`src/rtl/rle_pkg.sv`:
```
// Shared types, width derivation and record packing for the parametrised RLE encoder.
// Optional output-overflow guard is enabled with the RLE_OVF_CHECK_EN macro (see rle_encoder_param).
package rle_pkg;

    localparam int unsigned WORD_W     = 32;
    localparam int unsigned WORD_BYTES = 4;
    localparam int unsigned ADDR_W     = 16;

    typedef enum logic [2:0] {
        S_IDLE,
        S_FETCH,
        S_LOAD,
        S_SCAN,
        S_EMIT,
        S_FINISH
    } rle_state_e;

    function automatic int unsigned rec_width(input int unsigned sym_w, input int unsigned cnt_w);
        return sym_w + cnt_w;
    endfunction

    function automatic int unsigned recs_per_word(input int unsigned rec_w);
        return WORD_W / rec_w;
    endfunction

    function automatic bit cfg_legal(input int unsigned sym_w, input int unsigned cnt_w);
        int unsigned rec_w;
        rec_w = sym_w + cnt_w;
        return ((sym_w == 8) || (sym_w == 16)) && (cnt_w > 0) &&
               ((rec_w == 16) || (rec_w == 32));
    endfunction

    // Place rec into record slot 'slot' of word; other slots are kept as they are.
    function automatic logic [WORD_W-1:0] rec_pack(input logic [WORD_W-1:0] word,
                                                   input logic [1:0]        slot,
                                                   input int unsigned       rec_w,
                                                   input logic [WORD_W-1:0] rec);
        logic [WORD_W-1:0] mask;
        int unsigned       sh;
        mask = (rec_w >= WORD_W) ? '1 : ((32'h1 << rec_w) - 32'h1);
        sh   = {30'b0, slot} * rec_w;
        return (word & ~(mask << sh)) | ((rec & mask) << sh);
    endfunction

endpackage

```
`src/rtl/rle_rec_packer.sv`:
```
// Accumulates {symbol, count} records little-endian into one 32-bit output word.
// Reports fill level; cleared by the encoder after every write.
module rle_rec_packer
    import rle_pkg::*;
#(
    parameter int unsigned SYM_W = 8,
    parameter int unsigned CNT_W = 8
) (
    input  logic                          clk,
    input  logic                          reset,
    input  logic                          clear,
    input  logic                          push,
    input  logic [SYM_W+CNT_W-1:0]        rec,
    output logic [WORD_W-1:0]             word,
    output logic [1:0]                    fill,
    output logic                          last_slot,
    output logic                          empty
);

    localparam int unsigned REC_W = rec_width(SYM_W, CNT_W);
    localparam int unsigned RPW   = recs_per_word(REC_W);

    logic [WORD_W-1:0] word_q;
    logic [1:0]        fill_q;

    // Buffer must start from zero so unused slots flush as zero padding.
    always_ff @(posedge clk or posedge reset) begin
        if (reset) begin
            word_q <= '0;
            fill_q <= '0;
        end else if (clear) begin
            word_q <= '0;
            fill_q <= '0;
        end else if (push) begin
            word_q <= rec_pack(word_q, fill_q, REC_W, WORD_W'(rec));
            fill_q <= fill_q + 2'd1;
        end
    end

    assign word      = word_q;
    assign fill      = fill_q;
    assign last_slot = (fill_q == 2'(RPW - 1));
    assign empty     = (fill_q == 2'd0);

endmodule

```
`src/rtl/rle_encoder_param.sv`:
```
// Run-length encoder over a shared single-port RAM: reads symbols, writes packed {symbol, count} records.
// Define RLE_OVF_CHECK_EN to abort with error=1 when a write would exceed rle_max_size.
module rle_encoder_param
    import rle_pkg::*;
#(
    parameter int unsigned SYM_W = 8,
    parameter int unsigned CNT_W = 8
) (
    input  logic        clk,
    input  logic        reset,
    input  logic        start,
    input  logic [31:0] message_addr,
    input  logic [31:0] message_size,
    input  logic [31:0] rle_addr,
    input  logic [31:0] rle_max_size,
    output logic [31:0] rle_size,
    output logic        busy,
    output logic        done,
    output logic        error,
    output logic        port_A_clk,
    output logic [15:0] port_A_addr,
    output logic [31:0] port_A_data_in,
    input  logic [31:0] port_A_data_out,
    output logic        port_A_we
);

    localparam int unsigned REC_W = rec_width(SYM_W, CNT_W);
    localparam int unsigned SPW   = WORD_W / SYM_W;
    localparam int unsigned IDX_W = $clog2(SPW);
    localparam logic [CNT_W-1:0] CNT_MAX = '1;

    if (!cfg_legal(SYM_W, CNT_W)) begin : g_bad_cfg
        $error("rle_encoder_param: illegal SYM_W/CNT_W combination");
    end

    rle_state_e        state;
    logic [15:0]       rd_ptr;
    logic [15:0]       wr_ptr;
    logic [31:0]       remaining;
    logic [31:0]       word_q;
    logic [IDX_W-1:0]  sym_idx;
    logic [SYM_W-1:0]  run_sym;
    logic [CNT_W-1:0]  run_cnt;
    logic              run_vld;
    logic              error_q;

    logic [31:0]       word_shift;
    logic [SYM_W-1:0]  cur_sym;
    logic              extend;
    logic              push;
    logic              last_sym;
    logic              word_end;
    logic              ovf;
    logic              fin_has;
    logic [31:0]       fin_word;
    logic              pkr_clear;
    logic [31:0]       pkr_word;
    logic [1:0]        pkr_fill;
    logic              pkr_last_slot;
    logic              pkr_empty;
    logic              unused_ok;

    assign unused_ok = ^{message_addr[31:16], rle_addr[31:16], rle_max_size};

    assign word_shift = word_q >> (32'(sym_idx) * SYM_W);
    assign cur_sym    = word_shift[SYM_W-1:0];
    assign last_sym   = (remaining == 32'd1);
    assign word_end   = (sym_idx == IDX_W'(SPW - 1));
    // A run closes lazily: only when the next symbol cannot extend it.
    assign extend     = run_vld && (cur_sym == run_sym) && (run_cnt != CNT_MAX);
    assign push       = (state == S_SCAN) && run_vld && !extend;

    assign fin_has  = run_vld || !pkr_empty;
    assign fin_word = run_vld ? rec_pack(pkr_word, pkr_fill, REC_W, WORD_W'({run_sym, run_cnt}))
                              : pkr_word;

`ifdef RLE_OVF_CHECK_EN
    assign ovf   = ({1'b0, rle_size} + 33'd4) > {1'b0, rle_max_size};
    assign error = error_q;
`else
    assign ovf   = 1'b0;
    assign error = 1'b0;
`endif

    assign port_A_clk     = clk;
    assign port_A_we      = ((state == S_EMIT) ||
                             ((state == S_FINISH) && fin_has && !error_q)) && !ovf;
    assign port_A_addr    = port_A_we ? wr_ptr : rd_ptr;
    assign port_A_data_in = !port_A_we          ? 32'd0 :
                            (state == S_EMIT)   ? pkr_word : fin_word;

    assign pkr_clear = (state == S_EMIT) || (state == S_FINISH) || ((state == S_IDLE) && start);

    rle_rec_packer #(
        .SYM_W (SYM_W),
        .CNT_W (CNT_W)
    ) u_packer (
        .clk       (clk),
        .reset     (reset),
        .clear     (pkr_clear),
        .push      (push),
        .rec       ({run_sym, run_cnt}),
        .word      (pkr_word),
        .fill      (pkr_fill),
        .last_slot (pkr_last_slot),
        .empty     (pkr_empty)
    );

    always_ff @(posedge clk or posedge reset) begin
        if (reset) begin
            state     <= S_IDLE;
            busy      <= 1'b0;
            done      <= 1'b0;
            error_q   <= 1'b0;
            rle_size  <= '0;
            rd_ptr    <= '0;
            wr_ptr    <= '0;
            remaining <= '0;
            word_q    <= '0;
            sym_idx   <= '0;
            run_sym   <= '0;
            run_cnt   <= '0;
            run_vld   <= 1'b0;
        end else begin
            case (state)
                S_IDLE: begin
                    if (start) begin
                        busy      <= 1'b1;
                        done      <= 1'b0;
                        error_q   <= 1'b0;
                        rle_size  <= '0;
                        rd_ptr    <= message_addr[15:0];
                        wr_ptr    <= rle_addr[15:0];
                        remaining <= message_size;
                        run_vld   <= 1'b0;
                        state     <= (message_size != 32'd0) ? S_FETCH : S_FINISH;
                    end
                end
                S_FETCH: state <= S_LOAD;
                S_LOAD: begin
                    word_q  <= port_A_data_out;
                    rd_ptr  <= rd_ptr + 16'd4;
                    sym_idx <= '0;
                    state   <= S_SCAN;
                end
                S_SCAN: begin
                    if (extend) begin
                        run_cnt <= run_cnt + CNT_W'(1);
                    end else begin
                        run_sym <= cur_sym;
                        run_cnt <= CNT_W'(1);
                        run_vld <= 1'b1;
                    end
                    remaining <= remaining - 32'd1;
                    sym_idx   <= sym_idx + IDX_W'(1);
                    if (push && pkr_last_slot)
                        state <= S_EMIT;
                    else if (last_sym)
                        state <= S_FINISH;
                    else if (word_end)
                        state <= S_FETCH;
                end
                S_EMIT: begin
                    if (ovf) begin
                        error_q <= 1'b1;
                        state   <= S_FINISH;
                    end else begin
                        wr_ptr   <= wr_ptr + 16'd4;
                        rle_size <= rle_size + 32'd4;
                        // sym_idx wraps to zero once the current word is used up
                        if (remaining == 32'd0)
                            state <= S_FINISH;
                        else if (sym_idx == '0)
                            state <= S_FETCH;
                        else
                            state <= S_SCAN;
                    end
                end
                S_FINISH: begin
                    if (fin_has && !error_q) begin
                        if (ovf) begin
                            error_q <= 1'b1;
                        end else begin
                            wr_ptr   <= wr_ptr + 16'd4;
                            rle_size <= rle_size + 32'd4;
                        end
                    end
                    run_vld <= 1'b0;
                    busy    <= 1'b0;
                    done    <= 1'b1;
                    state   <= S_IDLE;
                end
                default: state <= S_IDLE;
            endcase
        end
    end

endmodule

```
`config.mk`:
```
export PLATFORM = ihp-sg13g2
export DESIGN_NAME = rle_encoder_param
export DESIGN_NICKNAME = d
export VERILOG_FILES = /design/src/rtl/rle_pkg.sv /design/src/rtl/rle_rec_packer.sv /design/src/rtl/rle_encoder_param.sv
export SDC_FILE = /design/constraint.sdc
export NUM_CORES = 1
export LEC_CHECK = 0
export BUFFER_PORTS_ARGS = -buffer_cell sg13g2_buf_4
export CAP_MARGIN = 20
export CORE_UTILIZATION = 55
export CTS_CLUSTER_DIAMETER = 120
export DETAILED_ROUTE_END_ITERATION = 10
export PLACE_DENSITY = 0.81
export SETUP_SLACK_MARGIN = 0.2
export SYNTH_ARGS = -nofsm -noshare
export SYNTH_HDL_FRONTEND = slang
export SYNTH_SLANG_ARGS = --single-unit
```
`constraint.sdc`:
```
create_clock -name clk -period 4.5 [get_ports clk]
set_input_delay 0.9 -clock clk [delete_from_list [all_inputs] [get_ports clk]]
set_output_delay 0.9 -clock clk [all_outputs]
set_load 0.01 [all_outputs]
```
# After elaboration in Yosys (flattened, before gate mapping)
# Index checks and enable logic that the tools add are counted.
[totals]
register_bits = 186
inputBits = 163
out_inout_bits = 85
word_cells = 108
[classes]
n_addsub = 7
n_eq_ne = 14
shifts = 3
muxes = 34
bitwise = 4
reduce_logical = 32
[ops]
columns = ["cell", "count"]
rows = [
  ["$mux 32", 8],
  ["$pmux 32 s3", 1],
  ["$mux 16", 4],
  ["$pmux 32 s2", 1],
  ["$pmux 16 s3", 1],
  ["$add 16x3->16 const B", 2],
  ["$add 32x3->32 const B", 1],
  ["$and 32x32->32", 1],
  ["$eq 32x1->1 const B", 1],
  ["$logic_not 32->1", 1],
  ["$not 32->32", 1],
  ["$or 32x32->32", 1],
  ["$pmux 16 s2", 1],
  ["$reduce_bool 32->1", 1],
  ["$shl 16x6->32", 1],
  ["$shl 16x6->32 const A", 1],
  ["$shr 32x5->8", 1],
  ["$sub 32x1->32 const B", 1],
  ["$mux 3", 6],
  ["$pmux 3 s5", 1],
  ["$reduce_and 2->1", 5],
  ["$reduce_bool 2->1", 5],
  ["$add 8x1->8 const B", 1],
  ["$eq 8x8->1", 1],
  ["other kinds (24)", 46],
]

# Logic depth before layout (Yosys ltp)
# Gate-level depths: netlist of run 1.
[logic_depth]
depth_word = 9
depth_mapped = 11
mapped_depth_nobuf = 6

# By module
# From an unflattened synthesis of run 1, not the netlist that was laid out.
[unflattened]
hier_cells = 1121
hier_area_um2 = 18551.4
[modules_own_cells]
columns = ["mod", "instances", "cells_each", "area_per_inst_um2", "seq_area_each_um2"]
rows = [
  ["rle_encoder_param", 1, 987, 15662.8, 7348.3],
  ["rle_rec_packer", 1, 134, 2888.5, 1665.6],
]

==> results of run 1 <==
==> registers in the layout, summed over array words and instances, names as in the netlist <==
| signal | cells |
|---|---|
| remaining | 32 |
| run_cnt | 8 |
| sym_idx | 2 |
| word_q | 32 |
| rle_size | 30 |
| busy | 1 |
| done | 1 |
| u_packer.fill | 2 |
| rd_ptr | 16 |
| state | 3 |
| run_sym | 8 |
| wr_ptr | 16 |
| u_packer.word | 32 |
| run_vld | 1 |
==> path summary, 6_finish.rpt <==
check	from	end	slack, ns	cells after the start
max	clk	port_A_clk	0.92	4
min	remaining[31]$_DFFE_PP0P_	remaining[31]$_DFFE_PP0P_	0.29	2
max reg2reg	sym_idx[0]$_DFFE_PP0P_	u_packer.word[10]$_DFFE_PP0P_	1.76	10
min reg2reg	remaining[31]$_DFFE_PP0P_	remaining[31]$_DFFE_PP0P_	0.29	2
max in group asynchronous	reset	u_packer.word[26]$_DFFE_PP0P_	2.60	6
min in group asynchronous	reset	wr_ptr[9]$_DFFE_PP0P_	0.87	2
==> routing by layer <==
layer | routed length, um | GRT usage (%) | up-vias | share of wire [%]
Metal2 | 21100 | 27.1 | 4416 | 50
Metal3 | 19100 | 18.4 | 350 | 45
Metal4 | 1860 | 0.213 | 15 | 4.4
Metal5 | 124 | 0 | - | 0.29
Metal1 | - | - | 4881 | -
==> per-stage QoR <==
stage          std cells  hold WS [ns]
2_1_floorplan       1235         0.265
3_3_place_gp        1415         0.277
3_5_place_dp        1415         0.288
4_1_cts             1471         0.295
5_1_grt             1471         0.317
6_report            1471         0.295
==> power groups by stage <==
stage | Clock, mW | Combinational (mW) | Sequential [mW]
2_1_floorplan | 0.00582 | 1.58 | 3.17
3_5_place_dp | 0.0113 | 1.91 | 3.32
6_report | 1.59 | 1.96 | 3.30
5_1_grt | 1.67 | 2.15 | 3.36
3_3_place_gp | 0.0113 | 1.85 | 3.30
4_1_cts | 1.60 | 1.94 | 3.31
==> cells in the final DEF, fill, tap and decap left out, types with 41 or more instances in the layout <==
| cell type | count |
|---|---|
| buf_4 | 180 |
| o21ai_1 | 163 |
| nor3_1 | 52 |
| nand2_1 | 128 |
| dfrbpq_1 | 184 |
| buf_1 | 125 |
| mux2_1 | 55 |
| and3_1 | 41 |
| a21oi_1 | 86 |
| inv_1 | 92 |
| nor2_1 | 83 |
==> cells by family (layout without fill, tap and decap cells) <==
logic type / after synthesis / count (layout) / synth area share, %
buffers and inverters: 210 / 446 / 8.42
flip-flops: 184 / 184 / 46.6
other: 1 / 3 / 0.0375
multiplexers: 64 / 64 / 6.84
AND/OR/NAND/NOR: 445 / 445 / 20.8
AO/OA/AOI/OAI: 301 / 301 / 15.1
XOR/XNOR: 28 / 28 / 2.10
==> Yosys cell counts, drive strengths merged <==
library cell  count  area share [%]
dfrbpq          184              47
o21ai           163             7.7
nand2           129             4.9
buf             124             6.0
a21oi            86             4.0
inv              86             2.4
nor2             83             3.1
mux2             56             5.3
nor3             54             2.6
and3             41             2.7
nand3            33             1.5
nand4            27             1.5
nor4             23             1.6
a221oi           20             1.5
a22oi            17            0.95
xor2             17             1.3
and2             16            0.75
a21o             15            0.99
nand2b           11            0.52
xnor2            11            0.83
mux4              8             1.6
nor2b             8            0.38
or3               7            0.46
or2               5            0.23
nand3b            4            0.26
and4              2            0.15
or4               2            0.15
tielo             1           0.038
==> area by class of cell <==
type / instances / area, um2
Clock buffer: 51 / 1530
Clock inverter: 6 / 32.7
Fill cell: 1672 / 11400
Inverter: 86 / 468
Multi-Input combinational cell: 838 / 8680
Sequential cell: 184 / 9010
Tie cell: 3 / 21.8
Timing Repair Buffer: 303 / 3500
==> worst max-delay path, delay by kind of cell <==
kind / cells / cell delay [ns]
buffers and inverters: 4 / 0.42
==> results_dict.tcl, run 1 <==
set metrics [dict create \
    synth_seq_cells 184 \
    p_int_mw 4.91 \
    start_kind "clock port" \
    fin_tns_setup_ns 0 \
    p_sw_mw 1.93 \
    drt_wl_total_um 42200 \
    critPathMaxStageDelay_ns 0.16 \
    avgRoutedWirePerCell_um 28.7 \
    p_leak_nw 880 \
    end_kind "primary output" \
    seq_area_frac_synth_pct 46.6 \
    finalPower_mw 6.84 \
    cts_setup_buffers 0 \
    drc_errors 0 \
    antennaDiodeCount 0 \
    cts_tree "built" \
    max-clock-path-buffers 3 \
    area_delta_synth_final_pct 20.2 \
    die_w_um 222 \
    dieArea_mm2 0.0495 \
    postLayoutSetupSlackWorst_ns 0.921 \
    combPwrFrac_pct 28.6 \
    grt_antenna_before_repair 0 \
    synth_warnings 1 \
    power_frac_clock_pct 23.2 \
    placed_cell_area_mm2 0.0217 \
    cp_data_arrival_time_ns 2.68 \
    dr.first_iter.drc_count 667 \
    switching_share_pct 28.2 \
    routed_via_density 6.57 \
    finalHoldViolCount 0 \
    violations "max-fanout violations" \
    n_tap_cell 0 \
    synth_cells 1233 \
    clk_latency_ns 0.38 \
    ir_worst_vdd_uv 4350 \
    io_buffers 180 \
    crit_fanout 16 \
    seq_power_share_pct 48.3 \
    gp_congestion 0.542 \
    nets 1629 \
    setup_viol 0 \
    grt_pass1_vias 9802 \
    grt_pass1_wl_um 65300 \
    cp.required_ns 3.60 \
    dpl_worst_slack_ns 1.29 \
    slew_viol_final 0 \
    fin_util_pct 67.0 \
    ctsHoldBuffers 0 \
    die_h_um 222 \
    fin_area_mm2 0.0232 \
    ant_nets 0 \
    synthDistinctLibCells 36 \
    cts_root_buf "buf_8" \
    max_slew_margin_pct 80.4 \
    clock_skew_ns 0.00872 \
    hold_class "reg -> reg" \
    path_cells "buf_8, buf_16, buf_8, buf_4" \
    grt_max_degree 17 \
    start_util_pct 55.7 \
    htreeDepth 5 \
    grt-ovfl-total 0 \
    cts.repair.resized 0 \
    slowest_stage "buf_8" \
    vias 9662 \
    cap_violations 0 \
    status "finished with violations" \
    syn_area_mm2 0.0193 \
    syn_area_per_cell_um2 15.7 \
    place.detailed.hpwl_um 32400 \
    ios 248 \
    numCtsBuffers 49 \
    timing.critical_path.mode_cell "buf_8" \
    power.density_mw_per_mm2 294 \
    coreArea_mm2 0.0347 \
    rsz0062_at_grt "false" \
    setup.worst_path.class "clk -> out" \
    grt_usage_pct 11.2 \
    firstDrtPassIters 5 \
    clk_pin_slew_worst_paths_ns 0.03 \
    drv_fanout 1 \
    num_rows 49 \
    tightest_slew_ns 0.491 \
    final_layout_size_suffix_gt1_share_pct 16.2 \
]
(Power assumes the default switching activity.)
==> run 2, diff against run 1 <==
CORE_UTILIZATION = 51   (was 55)
PLACE_DENSITY = 0.79   (was 0.81)
clock period = 3.2 ns   (was 4.5 ns; I/O delays follow)
==> results_dict.tcl, run 2 (synthesized netlist as in run 1, its figures left out) <==
set metrics [dict create \
    antennaDiodeCount 0 \
    max_slew_margin_pct 82.9 \
    grt_pass1_wl_um 64400 \
    crit_fanout 8 \
    power.density_mw_per_mm2 412 \
    ctsHoldBuffers 0 \
    ios 248 \
    place.detailed.hpwl_um 32500 \
    grt_max_degree 17 \
    grt_usage_pct 10.3 \
    route.metal3.wl_um 18900 \
    p_leak_nw 1050 \
    htreeDepth 5 \
    finalPower_mw 9.61 \
    fillerInstances 1889 \
    drc_errors 0 \
    finalNonFillerCells 1484 \
    cts_setup_buffers 0 \
    postLayoutSetupSlackWorst_ns 0.431 \
    ir_worst_vdd_uv 10700 \
    tightest_slew_ns 0.429 \
    final_common_cell "dfrbpq_1" \
    end_kind "primary output" \
    routed-wl-metal4_um 1440 \
    period_minus_slack_ns 2.77 \
    setup.worst_path.class "reg -> out" \
    grt_pass1_vias 9740 \
    placed_cells 1428 \
    hold_class "reg -> reg" \
    nets 1642 \
    coreArea_mm2 0.0375 \
    cts_tree "built" \
    cts.repair.resized 0 \
    avgRoutedWirePerCell_um 28.0 \
    dpl_worst_slack_ns 0.859 \
    area_delta_synth_final_pct 20.7 \
    die_w_um 230 \
    finalHoldViolCount 0 \
    ant_nets 0 \
    violations "max-fanout violations" \
    rsz0062_at_grt "false" \
    status "finished with violations" \
    routed_via_density 6.39 \
    max-clock-path-buffers 3 \
    die_h_um 230 \
    io_buffers 180 \
    n_tap_cell 0 \
    firstDrtPassIters 5 \
    fin_tns_setup_ns 0 \
    drt_wl_total_um 41500 \
    clock_skew_ns 0.00635 \
    setup_viol 0 \
    slew_viol_final 0 \
    start_kind "flip-flop" \
    grt_antenna_before_repair 0 \
    cp_data_arrival_time_ns 2.13 \
    final_layout_size_suffix_gt1_share_pct 16.2 \
    wl_metal2_um 21200 \
    final_cell_mix "dfrbpq_1, buf_4, o21ai_1, buf_1, nand2_1" \
    numCtsBuffers 49 \
    clk_pin_slew_worst_paths_ns 0.03 \
    drv_fanout 1 \
    cp.required_ns 2.56 \
    cap_violations 0 \
    fmax_ghz 0.361 \
    start_util_pct 51.6 \
    clk_latency_ns 0.37 \
    dieArea_mm2 0.0528 \
    gp_congestion 0.508 \
    dr.first_iter.drc_count 640 \
    timing.final.crit_share_pct 86.5 \
    cts_root_buf "buf_8" \
    grt-ovfl-total 0 \
    vias 9485 \
    num_rows 51 \
]
-- run 2: final timing paths --
check                      slack [ns]  cells after the start                       endpoint                 startpoint
setup reg to reg                 0.89                      9  u_packer.word[11]$_DFFE_PP0P_     sym_idx[0]$_DFFE_PP0P_
hold / removal                   0.29                      2      remaining[29]$_DFFE_PP0P_  remaining[29]$_DFFE_PP0P_
min in group asynchronous        0.68                      3          rd_ptr[9]$_DFFE_PP0P_                      reset
hold reg to reg                  0.29                      2      remaining[29]$_DFFE_PP0P_  remaining[29]$_DFFE_PP0P_
max in group asynchronous        1.77                      6         word_q[15]$_DFFE_PP0P_                      reset
setup / recovery                 0.43                      9                 port_A_addr[7]       state[2]$_DFFE_PP0P_
-- run 2: cell type report --
type	count	area [um2]	area share [%]
Tie cell	3	21.8	0.0933
Inverter	86	470	2.01
Timing Repair Buffer	316	3590	15.4
Clock buffer	51	1530	6.54
Clock inverter	6	32.7	0.140
Multi-Input combinational cell	838	8680	37.2
Sequential cell	184	9010	38.6
-- run 2: per-stage QoR --
stage / cell area, um2 / hold slack (ns) / utilization, %
after global routing: 23300 / 0.322 / 62.3
after CTS: 23300 / 0.299 / 62.3
after floorplan: 19300 / 0.265 / -
final: 23300 / 0.292 / 62.3
after global placement: 21800 / 0.276 / 58.2
after detailed placement: 21800 / 0.292 / 58.2
-- run 2: where the power goes --
part	total, mW	internal [mW]	switching, mW
Clock	2.23	1.50	0.724
Sequential	4.66	4.19	0.467
Combinational	2.73	1.23	1.50
Total	9.61	6.92	2.69
-- run 2: routing by layer --
| layer | track usage, % | part of all wire, % | vias up |
|---|---|---|---|
| Metal5 | 0 | 0 | - |
| Metal1 | - | - | 4902 |
| Metal2 | 24.9 | 51 | 4352 |
| Metal3 | 17.0 | 45 | 231 |
| Metal4 | 0.224 | 3.5 | 0 |
-- run 2: worst max-delay path: stages (launching register included) --
cell and delay [ns]:
dfrbpq_1 0.22, buf_1 0.20, inv_1 0.13, nor2_1 0.12, nand2b_1 0.24, inv_1 0.23, buf_1 0.17, buf_1 0.17
mux2_1 0.19, buf_4 0.09
